--- config.mk ---
export PLATFORM = ihp-sg13g2
export DESIGN_NAME = universal_ff_reg
export DESIGN_NICKNAME = d
export VERILOG_FILES = /design/src/rtl/universal_ff_reg.sv
export SDC_FILE = /design/constraint.sdc
export NUM_CORES = 1
export LEC_CHECK = 0
export BUFFER_PORTS_ARGS = -buffer_cell sg13g2_buf_2
export CORE_MARGIN = 25
export CORE_UTILIZATION = 44
export CTS_BUF_LIST = sg13g2_buf_8 sg13g2_buf_16
export DETAILED_ROUTE_END_ITERATION = 10
export GPL_TIMING_DRIVEN = 0
export PLACE_DENSITY = 0.82
export SYNTH_ARGS = -nofsm -noshare
export SYNTH_HDL_FRONTEND = slang
export SYNTH_SLANG_ARGS = --single-unit
export TNS_END_PERCENT = 50
--- constraint.sdc ---
create_clock -name clk -period 1.25 [get_ports clk]
set_input_delay 0.125 -clock clk [delete_from_list [all_inputs] [get_ports clk]]
set_output_delay 0.125 -clock clk [all_outputs]
set_load 0.05 [all_outputs]
--- src/rtl/universal_ff_reg.sv ---
// Register bank of universal flip-flops (D/T/JK/SR per cycle) with a sticky
// SR-illegal flag and a saturating change counter. Edge pulses: UNIVERSAL_FF_EDGE_EN.
module universal_ff_reg #(
  parameter int WIDTH = 8,
  parameter int CNT_W = 8
) (
  input  logic             clk,
  input  logic             rst,
  input  logic             en,
  input  logic [1:0]       mode,
  input  logic [WIDTH-1:0] a,
  input  logic [WIDTH-1:0] b,
  input  logic             clr_err,
  output logic [WIDTH-1:0] q,
  output logic [WIDTH-1:0] qb,
  output logic             sr_err,
  output logic [CNT_W-1:0] chg_cnt
`ifdef UNIVERSAL_FF_EDGE_EN
  ,
  output logic [WIDTH-1:0] rise,
  output logic [WIDTH-1:0] fall
`endif
);

  localparam logic [1:0] MODE_D  = 2'b00;
  localparam logic [1:0] MODE_T  = 2'b01;
  localparam logic [1:0] MODE_JK = 2'b10;
  localparam logic [1:0] MODE_SR = 2'b11;

  logic [WIDTH-1:0] next_q_s;
  logic [WIDTH-1:0] sr_both_s;
  logic             sr_ill_s;
  logic             changed_s;
  logic             cnt_full_s;

  assign sr_both_s  = a & b;
  assign sr_ill_s   = en && (mode == MODE_SR) && (|sr_both_s);
  assign changed_s  = (next_q_s != q);
  assign cnt_full_s = (chg_cnt == {CNT_W{1'b1}});
  assign qb         = ~q;

  // Characteristic equation selected by mode; S=R=1 bits keep their value.
  always_comb begin
    next_q_s = q;
    case (mode)
      MODE_D:  next_q_s = a;
      MODE_T:  next_q_s = q ^ a;
      MODE_JK: next_q_s = (a & ~q) | (~b & q);
      MODE_SR: next_q_s = ((a | (~b & q)) & ~sr_both_s) | (q & sr_both_s);
      default: next_q_s = q;
    endcase
  end

  // State, sticky error flag and saturating change counter.
  always_ff @(posedge clk) begin
    if (rst) begin
      q       <= {WIDTH{1'b0}};
      sr_err  <= 1'b0;
      chg_cnt <= {CNT_W{1'b0}};
    end else begin
      if (en) begin
        q <= next_q_s;
        if (changed_s && !cnt_full_s) begin
          chg_cnt <= chg_cnt + {{(CNT_W-1){1'b0}}, 1'b1};
        end else begin
          chg_cnt <= chg_cnt;
        end
      end else begin
        q       <= q;
        chg_cnt <= chg_cnt;
      end
      if (sr_ill_s) begin
        sr_err <= 1'b1;
      end else if (clr_err) begin
        sr_err <= 1'b0;
      end else begin
        sr_err <= sr_err;
      end
    end
  end

`ifdef UNIVERSAL_FF_EDGE_EN
  // One-cycle pulses aligned with the new q value.
  always_ff @(posedge clk) begin
    if (rst) begin
      rise <= {WIDTH{1'b0}};
      fall <= {WIDTH{1'b0}};
    end else if (en) begin
      rise <= next_q_s & ~q;
      fall <= ~next_q_s & q;
    end else begin
      rise <= {WIDTH{1'b0}};
      fall <= {WIDTH{1'b0}};
    end
  end
`endif

endmodule

==> results.md, run 1 <==
Outcome:
- The run finished, with violations left.
- The final reports fail on negative setup slack.

Power:
- The cell-internal power is between 1 and 1.5 mW.
- In this run switching power makes up between 20% and 30% of total power.
- The leakage power figure is between 150 and 200 nW.
- Of the total power, registers draw a little under half.
- The analysis attributes to net switching a power of 0.417 mW.
- The power after layout is between 1.5 and 2 mW.
- The cell area power density is 405 mW/mm².
- The worst ir drop on vdd is 2.16 mV.
- The clock share of power is 28.1%.
- Per report_power, the combinational group accounts for between 20% and 30% of the total.

Timing:
- The worst path in the final design needs a cycle of around 1.4 ns, including I/O delays and setup.
- The number of max-fanout violations in the final report is 0.
- The final setup slack of the worst path is -0.145 ns.
- The worst pin sits at a relative slew slack of 90.9%.
- The peak clock frequency supported by timing is roughly 700 MHz.
- The fraction of the cycle the final worst path needs is 112%.
- The max-slew violation count is 0.
- Setup repair after global routing could not meet its margin everywhere.
- The actual transition at the worst max-transition pin is between 0.2 and 0.25 ns.
- Setup violations remaining at the end of the flow were counted as 9.
- The setup skew after layout is 0.00222 ns.
- The hold violation count in the final report is 0.

Placement:
- Detailed placement ended at an HPWL of 5850 µm.
- The port buffer count is 43.
- The post-placement worst setup slack is -0.857 ns.
- Routability-driven placement finished with a final weighted congestion of roughly 0.53.

Clocking:
- The cts-stage hold buffer count is 0.
- TritonCTS built the clock tree.
- The number of clock buffers added by TritonCTS is 5.
- The clock reaches the later pin of the worst-skew pair after between 0.1 and 0.15 ns.
- In this run the number of H-tree levels came out at 2.
- The clock passes through at most 2 buffers.
- Clock-pin slew was measured on the worst setup and hold paths at 0.03 ns.
- The number of sinks on the clock net is 17.
- The cell sitting at the root of the clock tree is a sg13g2_buf_8.

Yosys:
- Counting every instance in the synthesized netlist gives approximately 210.
- The cell area that synthesis handed to floorplanning was about 0.0029 mm².
- The number of storage elements in the synthesis netlist is 17.
- For this run, the number of Yosys warnings is 1.
- The netlist uses 32 different library cells.
- A synthesized cell averages around 14 µm².
- The sequential fraction of the synthesis area is 28.7%.

Worst setup path:
- STA puts the critical path data required time at approximately 1.3 ns.
- The data arrival time of the critical path is ~1.4 ns.
- The critical path in this run is classified as input pin to flop.
- Among all stages on the critical path, the largest delay is contributed by sg13g2_and4_1.
- The worst setup path is launched from an input pin.
- The worst setup path is captured at a flop.
- On the worst path, the slowest cell contributes a delay of 0.20 ns.
- Traced cell by cell, the critical path runs through buf_16 -> buf_16 -> buf_16 -> buf_16 -> buf_16 -> nor2b_1 -> a22oi_1 -> nand4_1 -> nor2_1 -> and4_1 -> buf_8 -> buf_16 -> buf_16 -> o21ai_1 -> a21oi_2.
- The most common cell type on the critical path is sg13g2_buf_16.
- Of all nets on the critical path, the largest fanout is 8.

Detailed routing:
- Summed over all layers, the routed wires come to about 8000 µm.
- The first-pass iteration count of the detailed router is 4.
- The average detailed-routed wire length per instance is between 20 and 30 µm.
- The post-detailed-route DRC marker count is 0.
- Detailed routing inserted a total of 1953 vias.
- The remaining antenna violation count is 0.
- The number of vias per cell is a little over 6.
- The detailed router finished its first iteration with around 240 violations.

Layout:
- The number of fill cells is 336.
- The number of antenna repair diodes is 0.
- Relative to the synthesized area, the layout overhead comes to 42.5%.
- Cells with a size suffix above 1 make up 31.2% of the layout.
- The final layout contains roughly 340 nets.
- The core occupancy in the finished layout is roughly 64%.

Global route:
- The first global-routing pass estimated about 12000 µm of wire.
- The via count of the first global-routing pass is 1873.
- The total overflow left after global routing is 0.
- The maximum number of pins on one net before global-route repair is 9.
- The overall track demand over capacity in global routing is approximately 6.3%.
- The initial antenna violation count is 0.

Floorplanning:
- The area of the core is 0.00640 mm².
- From bottom edge to top edge, the die measures between 100 and 150 µm.
- During I/O placement, the number of pins put on the boundary was 47.
- The total die area is 0.0172 mm².
- For this configuration, the core starts out at a cell density of between 40% and 50%.
- Across the placement rows, the number of tap cells is 0.
- Row generation in the floorplan step produced 21 rows.
- From left edge to right edge, the die measures between 100 and 150 µm.

Worst hold path:
- The worst hold path belongs to the class input pin to flop.

Job:
- The reported max-cap violation count is 0.
==> placed cells by master (no fill, tap or decap), types with 6 or more instances in the layout <==
cell	netlist	final
sg13g2_tiehi	1	17
sg13g2_nand2b_1	10	10
sg13g2_and2_1	8	8
sg13g2_inv_1	19	20
sg13g2_nand3_1	23	23
sg13g2_buf_8	6	9
sg13g2_nand4_1	7	7
sg13g2_a221oi_1	11	11
sg13g2_dfrbpq_1	17	11
sg13g2_a21oi_1	14	14
sg13g2_nand2_1	7	7
sg13g2_a22oi_1	17	17
sg13g2_buf_1	4	26
sg13g2_nor2_1	11	10
sg13g2_o21ai_1	24	24
sg13g2_buf_16	3	11
sg13g2_dfrbpq_2	0	6
sg13g2_buf_2	1	51
==> final timing paths <==
kind | slack [ns] | cells past startpoint | end | start
max | -0.15 | 15 | chg_cnt[5] | mode[1]
min | 0.14 | 2 | q[6] | rst
max reg2reg | -0.07 | 10 | chg_cnt[5] | q[6]
min reg2reg | 0.31 | 2 | sr_err | sr_err
==> Yosys cell counts, drive strengths merged <==
cell type	number	area, µm²
and4	2	29.0
dfrbpq	17	833
nor4	1	10.9
buf	15	330
tiehi	1	7.26
xnor2	1	14.5
nand3b	1	12.7
nand3	23	209
nor3	2	18.1
a22oi	17	184
and3	1	12.7
or3	5	72.6
and2	8	72.6
nor2b	6	58.1
nand2	8	61.7
nand4	7	76.2
nand2b	11	105
mux2	1	18.1
o21ai	24	218
nor2	12	90.7
a21oi	19	200
inv	19	103
a221oi	11	160
==> kinds of logic after synthesis <==
| group | Yosys count | synth area share [%] |
|---|---|---|
| other | 1 | 0.251 |
| muxes | 1 | 0.626 |
| and+or+nand+nor | 87 | 28.6 |
| DFF | 17 | 28.7 |
| xor gates and xnor gates | 1 | 0.501 |
| buffers and inverters | 34 | 15.0 |
| AOI/OAI and AO/OA | 71 | 26.3 |
==> layout make-up <==
type / instances / area (µm²) / area share, %
multi-input cells: 160 / 1650 / 40.0
repair buffers: 78 / 849 / 20.6
flip-flops and latches: 17 / 844 / 20.4
plain buffers: 15 / 410 / 9.93
tie cells: 17 / 123 / 2.99
clock buffers: 5 / 118 / 2.86
inverters: 19 / 114 / 2.77
clock inverters: 3 / 16.3 / 0.396
==> per-stage QoR <==
stage	cell area [µm²]	cells	TNS, ns	hold slack [ns]
2_1_floorplan	3040	228	0	0.245
3_3_place_gp	3430	271	-0.967	0.295
3_5_place_dp	3520	284	-7.82	0.302
4_1_cts	4040	308	-0.830	0.148
5_1_grt	4130	314	-1.37	0.165
6_report	4130	314	-1.06	0.142
==> power by group through the flow <==
stage / logic [mW] / registers [mW] / clock network, mW
after floorplan: 0.198 / 0.826 / 0
after global placement: 0.334 / 0.792 / 0
after detailed placement: 0.348 / 0.792 / 0
after CTS: 0.396 / 0.786 / 0.481
after global routing: 0.446 / 0.789 / 0.513
final: 0.415 / 0.787 / 0.469
==> worst max-delay path: cells and delay by family <==
kind	cells	cell delay (ns)
buf+inv	8	0.56
compound gates	3	0.24
simple gates	4	0.48
==> registers in the layout, indices dropped and copies added, names as in the netlist <==
signal	cells
chg_cnt	8
q	8
sr_err	1
==> metal layers <==
layer,GRT usage (%),wire (µm)
Metal2,16.3,3720
Metal4,0.159,764
Metal3,9.56,3540
Metal5,0,0
==> repair_timing <==
item                                    CTS  global route
endpoints found under the setup margin   14             9
setup buffers                            17             7
resized for setup                        28             7
gates cloned                              0             0
pin swaps                                16            12
Power figures use the tool's default switching activity.
==> inputs of run 2 (changes only) <==
--- a/config.mk
+++ b/config.mk
@@ -10,7 +10,6 @@
 export CORE_UTILIZATION = 44
 export CTS_BUF_LIST = sg13g2_buf_8 sg13g2_buf_16
 export DETAILED_ROUTE_END_ITERATION = 10
-export GPL_TIMING_DRIVEN = 0
 export PLACE_DENSITY = 0.82
 export SYNTH_ARGS = -nofsm -noshare
 export SYNTH_HDL_FRONTEND = slang
==> run 2 against run 1 <==
The flow now finishes without violations. Routed wire length is 8.4% lower. Maximum frequency is 14% higher. Worst setup slack better by 0.17 ns. Critical path type unchanged. Largest power group unchanged. Highest routed layer unchanged.
==> results.md, run 2 (synthesis gave the netlist of run 1 again) <==
Outcome:
- The flow ran to the end, and the final reports show no timing, DRC or antenna violations.

Layout:
- The number of fill cells is 371.
- The finished layout holds between 300 and 400 standard cells, fillers aside.
- The area taken by flip-flops and latches is about 840 µm².
- The repair_antennas step left the layout with diodes totalling 0.
- In the final layout, the registers with the most flip-flops are chg_cnt: 8 flops, q: 8 flops, sr_err: 1 flops.
- From synthesis to final layout, the design area changed by 34.9%.
- The number of nets at the end of the flow is 354.
- The commonest non-fill, non-tap cell in the layout is sg13g2_buf_2.
- The area of the multi-input gates is roughly 0.0016 mm².
- In the layout the commonest cells are 52 x sg13g2_buf_2, 49 x sg13g2_buf_1, 24 x sg13g2_o21ai_1, 23 x sg13g2_nand3_1, 20 x sg13g2_inv_1.
- In the final layout, the share of cells above drive strength 1 is 27.9%.

Timing:
- The number of max-fanout violations in the final report is 0.
- The hold violation count in the final report is 0.
- On the final layout, the worst clock skew is roughly 0.0038 ns.
- For the final routed database, the setup TNS stands at 0 ns.
- The count of endpoints failing setup in the final report is 0.
- At the pin with the least slew margin, the transition time is ~0.22 ns.
- After layout, the minimum clock period comes to ~1.2 ns.
- The worst path uses between 90% and 100% of the clock period.
- Derived from the worst setup path, the maximum achievable clock frequency is between 800 and 900 MHz.
- The worst pin sits at a relative slew slack of 91.3%.
- The max-slew violation count is 0.
- Setup repair after global routing could not meet its margin everywhere.

Floorplanning:
- The die width is around 130 µm.
- The effective utilization at floorplan is around 45%.
- In this run the vertical extent of the chip is ~130 µm.
- Row generation in the floorplan step produced 21 rows.
- The flow inserted 0 tap cells.
- The top-level port count is 47.
- The total die area is ~0.017 mm².
- In this run the standard cell core region covers around 0.0064 mm².

Global route:
- The first global-routing pass estimated between 10000 and 15000 µm of wire.
- The total global routing overflow is 0.
- The global routing Metal3 resource utilization is under 10%.
- The via count of the first global-routing pass was slightly below 2k.
- Global routing consumed, on the Metal2 layer, 14.7% of the routing resources.
- The initial antenna violation count came to 0.
- The global-route layer with the greatest usage is Metal2.
- The global routing Metal4 resource utilization is 0%.
- Global routing used between 5 and 6% of the available tracks across all layers.
- The maximum number of pins on one net before global-route repair is 9.

Placement:
- The weighted congestion at the end of routability-driven global placement is around 0.52.
- The final HPWL from detailed placement is 5870 µm.
- The cell count after placement is between 300 and 400.
- Buffers placed on the I/O ports in this run total 46.

Worst setup path:
- At the worst endpoint, the arrival time is about 1.2 ns.
- STA classifies the critical path startpoint as an input pin.
- Among cell families on the critical path, the largest total delay comes from simple AND/OR/NAND/NOR gates.
- For this run, the slowest stage of the critical path takes around 0.26 ns.
- The critical path contains buffers and inverters numbering 3 combined.
- The cell with the biggest individual delay on the critical path is sg13g2_and4_2.
- The most common cell type on the critical path is sg13g2_buf_8.
- The required arrival time at the worst endpoint is ~1.3 ns.
- The classification of the worst setup path is input pin to flop.
- STA classifies the critical path endpoint as a flop.
- Walking the worst path, the cells encountered are buf_4 -> buf_8 -> nand3_1 -> a21oi_1 -> a221oi_1 -> nor3_1 -> and4_2 -> buf_8 -> o21ai_1 -> a21oi_2.
- The worst-path maximum fanout is 7.

Clocking:
- The cell at the root of the clock tree is sg13g2_buf_8.
- TritonCTS built the clock tree.
- The clock latency reported for the late side of the worst-skew pair is between 0.1 and 0.15 ns.
- The H-tree was split into 2 levels.
- The clock-pin slew on the worst setup and hold paths is about 0.030 ns.
- No sink is reached through more buffers than the 2 on the longest clock path.
- The total CTS buffers is 5.
- The number of sinks on the clock net is 17.

Power:
- The leakage power figure is between 150 and 200 nW.
- The cell area power density is ~420 mW/mm².
- The worst ir drop on vdd is around 6.0 mV.

Detailed routing:
- The post-detailed-route DRC marker count is 0.
- The DRC marker count from the first detailed-route iteration is 159.
- The first detailed-routing pass took 4 iterations.
- The remaining antenna violation count is 0.
- After detailed routing, the total wire length is ~7400 µm.
- The average detailed-routed wire length per instance is between 20 and 25 µm.
- Detailed routing inserted a total of ~1.9k vias.
- After detailed routing, the number of vias per cell comes to 5.74.

Worst hold path:
- In this run the worst hold path is classified as input pin to flop.

Job:
- The reported max-cap violation count is 0.
-- run 2: changes by cell type in the layout (fill, tap and decap cells not counted), sizes merged --
| cell | change |
|---|---|
| buf | +19 |
-- run 2: what timing repair did --
item                                    CTS  global route
cloned                                    0             0
hold buffers                              0             0
setup buffers                             1             4
gates resized for setup                   4            18
endpoints found under the setup margin    4             8
pin swaps                                 1            23
-- run 2: per-stage QoR --
stage	total power, mW	setup WS (ns)	utilization [%]	hold slack, ns	area, µm²
final	1.63	0.0227	61.1	0.169	3910
after global routing	1.71	-0.0717	61.1	0.174	3910
after CTS	1.62	0.00180	58.5	0.165	3750
after detailed placement	1.13	-0.175	56.0	0.295	3590
after global placement	1.13	-0.142	56.0	0.295	3590
after floorplan	1.02	0.0377	-	0.245	3040
-- run 2: power by group --
part,total (mW),internal (mW),switching [mW]
Clock,0.480,0.302,0.178
Sequential,0.782,0.768,0.0140
Combinational,0.372,0.149,0.223
Total,1.63,1.22,0.415
-- run 2: per-layer routing --
layer | up-vias | wire (µm)
Metal1 | 1009 | -
Metal2 | 854 | 3740
Metal3 | 48 | 3340
Metal4 | 0 | 276
Metal5 | - | 0
-- run 2: path summary, 6_finish.rpt --
| path | from | cells after the start | slack [ns] | endpoint |
|---|---|---|---|---|
| hold / removal | rst | 2 | 0.17 | chg_cnt[4] |
| hold reg to reg | sr_err | 2 | 0.30 | sr_err |
| setup reg to reg | q[6] | 8 | 0.05 | chg_cnt[5] |
| setup / recovery | mode[0] | 10 | 0.02 | chg_cnt[5] |
-- run 2: final cells by class --
| cell class | count | area share [%] |
|---|---|---|
| clock buffers | 5 | 3.02 |
| clock inverters | 3 | 0.418 |
| inverters | 19 | 2.92 |
| multi-input cells | 160 | 41.8 |
| flip-flops and latches | 17 | 21.6 |
| tie cells | 17 | 3.16 |
| repair buffers | 112 | 27.1 |
==> inputs of run 3 (changes only) <==
--- a/config.mk
+++ b/config.mk
@@ -6,7 +6,7 @@
 export NUM_CORES = 1
 export LEC_CHECK = 0
 export BUFFER_PORTS_ARGS = -buffer_cell sg13g2_buf_2
-export CORE_MARGIN = 25
+export CORE_MARGIN = 18
 export CORE_UTILIZATION = 44
 export CTS_BUF_LIST = sg13g2_buf_8 sg13g2_buf_16
 export DETAILED_ROUTE_END_ITERATION = 10
==> run 3 against run 2 <==
Clock skew fell by 0.00086 ns. Global-route usage rose by 1.5 points. Maximum frequency fell by 0.91%. Largest cell class unchanged. Largest power group unchanged.
==> results.md, run 3 (synthesis gave the netlist of run 1 again) <==
Worst setup path:
- The first element of the critical path is mode[1].
- The delay of the slowest cell on the worst path is roughly 0.25 ns.
- Along the worst path, the maximum fanout reaches 7.
- STA classifies the critical path startpoint as an input pin.
- STA classifies the critical path endpoint as a flop.
- The required arrival time at the worst endpoint is around 1.3 ns.
- The classification of the worst setup path is input pin to flop.
- The largest delay contributor family on the critical path is simple AND/OR/NAND/NOR gates.
- Traced cell by cell, the critical path runs through buf_16 -> buf_2 -> nor2b_2 -> buf_2 -> a221oi_1 -> nor3_2 -> and4_2 -> buf_8 -> nor3_2 -> mux2_1.
- The count of buffering cells on the critical path with inverters included is 4.
- The data arrival time of the critical path is 1.26 ns.
- The critical register-to-register path startpoint is q[6].
- On the critical path, the stage with the largest delay is an instance of sg13g2_and4_2.

Layout:
- The library cells used most frequently in the layout, excluding fill and tap cells, are 54 x sg13g2_buf_1, 52 x sg13g2_buf_2, 24 x sg13g2_o21ai_1, 23 x sg13g2_nand3_1, 19 x sg13g2_inv_1.
- The layout cell share with drive strength beyond 1 is 28.2%.
- The number of nets at the end of the flow is between 300 and 400.
- The number of antenna repair diodes is 0.
- The largest registers in the layout are chg_cnt: 8 flops, q: 8 flops, sr_err: 1 flops.
- The area added between synthesis and finish is 38.7%.
- The commonest non-fill, non-tap cell in the layout is sg13g2_buf_1.
- The finished layout holds around 340 standard cells, fillers aside.

Outcome:
- The flow ran to the end, and the final reports show no timing, DRC or antenna violations.

Clocking:
- The cell at the root of the clock tree is sg13g2_buf_8.
- The number of sinks on the clock net is 17.
- Buffers inserted during clock tree synthesis total 5.
- The number of hold buffers added after CTS was 0.
- Clock-pin slew was measured on the worst setup and hold paths at approximately 0.030 ns.
- The TritonCTS clock tree is built.
- The clock latency reported for the late side of the worst-skew pair is roughly 0.14 ns.
- In this run the number of H-tree levels came out at 2.
- The number of buffers on the longest clock path is 2.

Floorplanning:
- The floorplan has 21 rows.
- The total die area is 0.0137 mm².
- The initial utilization of the core area, before any placement, comes to a little under half.
- The area of the core is 0.00640 mm².
- Across the placement rows, the number of tap cells is 0.
- In this run the horizontal extent of the chip is around 120 µm.
- For this design the top-level I/O count stands at between 40 and 50.
- The y dimension of the die is 117 µm.

Detailed routing:
- The highest metal layer carrying signal wires in the routed design is Metal4.
- Wire segments on Metal3 add up to between 3000 and 4000 µm in the final route.
- The total routed wire length on the Metal2 layer is 3790 µm.
- In this run the remaining antenna-violating nets after routing total 0.
- Dividing the detail-routed wire length by the instance count gives around 22 µm.
- The DRC marker count from the first detailed-route iteration is 192.
- The number of vias per cell is between 5 and 6.
- For this block, the routed nets add up to ~7300 µm of wire.
- The via count is around 2.0k.
- In the detailed route, the total length drawn on Metal4 is 526 µm.
- For this run, the detailed router's first-pass iteration total came to 4.
- The post-detailed-route DRC marker count is 0.

Placement:
- After detailed placement, the design holds a cell count of 320.
- The port buffer count is between 40 and 50.
- The final HPWL from detailed placement is 5520 µm.
- Routability-driven placement finished with a final weighted congestion of between 0.5 and 0.6.

Timing:
- The hold violation count in the final report was 0.
- At the pin with the least slew margin, the transition time is 0.217 ns.
- Derived from the worst setup path, the maximum achievable clock frequency is approximately 810 MHz.
- The count of endpoints failing setup in the final report is 0.
- The clock arrives with around 0.0029 ns of skew.
- Subtracting the final worst setup slack from the clock period gives around 1.2 ns.
- Across all hold checks on the routed design, the worst slack comes to ~0.17 ns.
- The worst pin sits at a relative slew slack of between 90% and 100%.
- Setup repair after global routing could not meet its margin everywhere.
- The max-slew violation count is 0.
- The number of max-fanout violations in the final report is 0.
- The fraction of the cycle the final worst path needs is between 90% and 100%.

Worst hold path:
- The hold path startpoint is rst.
- The classification of the worst-slack hold path is input pin to flop.

Power:
- Across the VDD grid, the largest voltage drop is about 4.5 mV.
- For this design the ratio of total power to cell area is around 410 mW/mm².
- The leakage power figure is roughly 180 nW.
- The power after layout is 1.64 mW.

Global route:
- The total global routing overflow is 0.
- The maximum number of pins on one net before global-route repair is 9.
- The via count of the first global-routing pass is roughly 1.9k.
- The overall track demand over capacity in global routing is approximately 7.4%.
- The initial antenna violation count is 0.
- The first global-routing pass estimated 11600 µm of wire.

Job:
- The reported max-cap violation count is 0.
[run 3: cell types whose count changed in the layout (fill, tap and decap cells not counted), sizes merged]
cell / change
buf: +4
[run 3: worst paths after layout]
kind,to,slack (ns),cells past startpoint
max,chg_cnt[3],0.01,10
min,chg_cnt[5],0.17,2
max reg2reg,chg_cnt[3],0.05,8
min reg2reg,sr_err,0.31,2
[run 3: layout make-up]
cell class,count,area [µm²]
clock inverter,3,16.3
clock buffer,5,118
fill,351,2380
sequential,17,844
multi-input combinational,160,1650
timing repair buffer,116,1140
tie,17,123
inverter,19,120
[run 3: through the flow]
stage                     TNS (ns)  worst slack (ns)  util (%)  cell area [µm²]
after floorplan                  0            0.0377         -             3040
after global placement      -0.821            -0.115      56.5             3610
after detailed placement     -1.05            -0.146      56.5             3610
after CTS                        0          0.000333      58.6             3750
after global routing        -0.289           -0.0585      62.8             4020
final                            0            0.0115      62.8             4020
[run 3: power by group]
part,total (mW),switching (mW),internal (mW)
logic,0.393,0.231,0.161
registers,0.782,0.0136,0.769
clock network,0.470,0.168,0.302
total,1.64,0.413,1.23
[run 3: per-layer routing]
metal / vias to the layer above / global-route usage, %
Metal2: 884 / 20.1
Metal3: 80 / 10.3
Metal5: - / 0
Metal1: 1021 / -
Metal4: 0 / 0.349
[run 3: timing repair]
item,CTS,global route
gates resized for setup,1,24
setup buffers,0,9
pin swaps,0,18
setup endpoints to repair,1,8
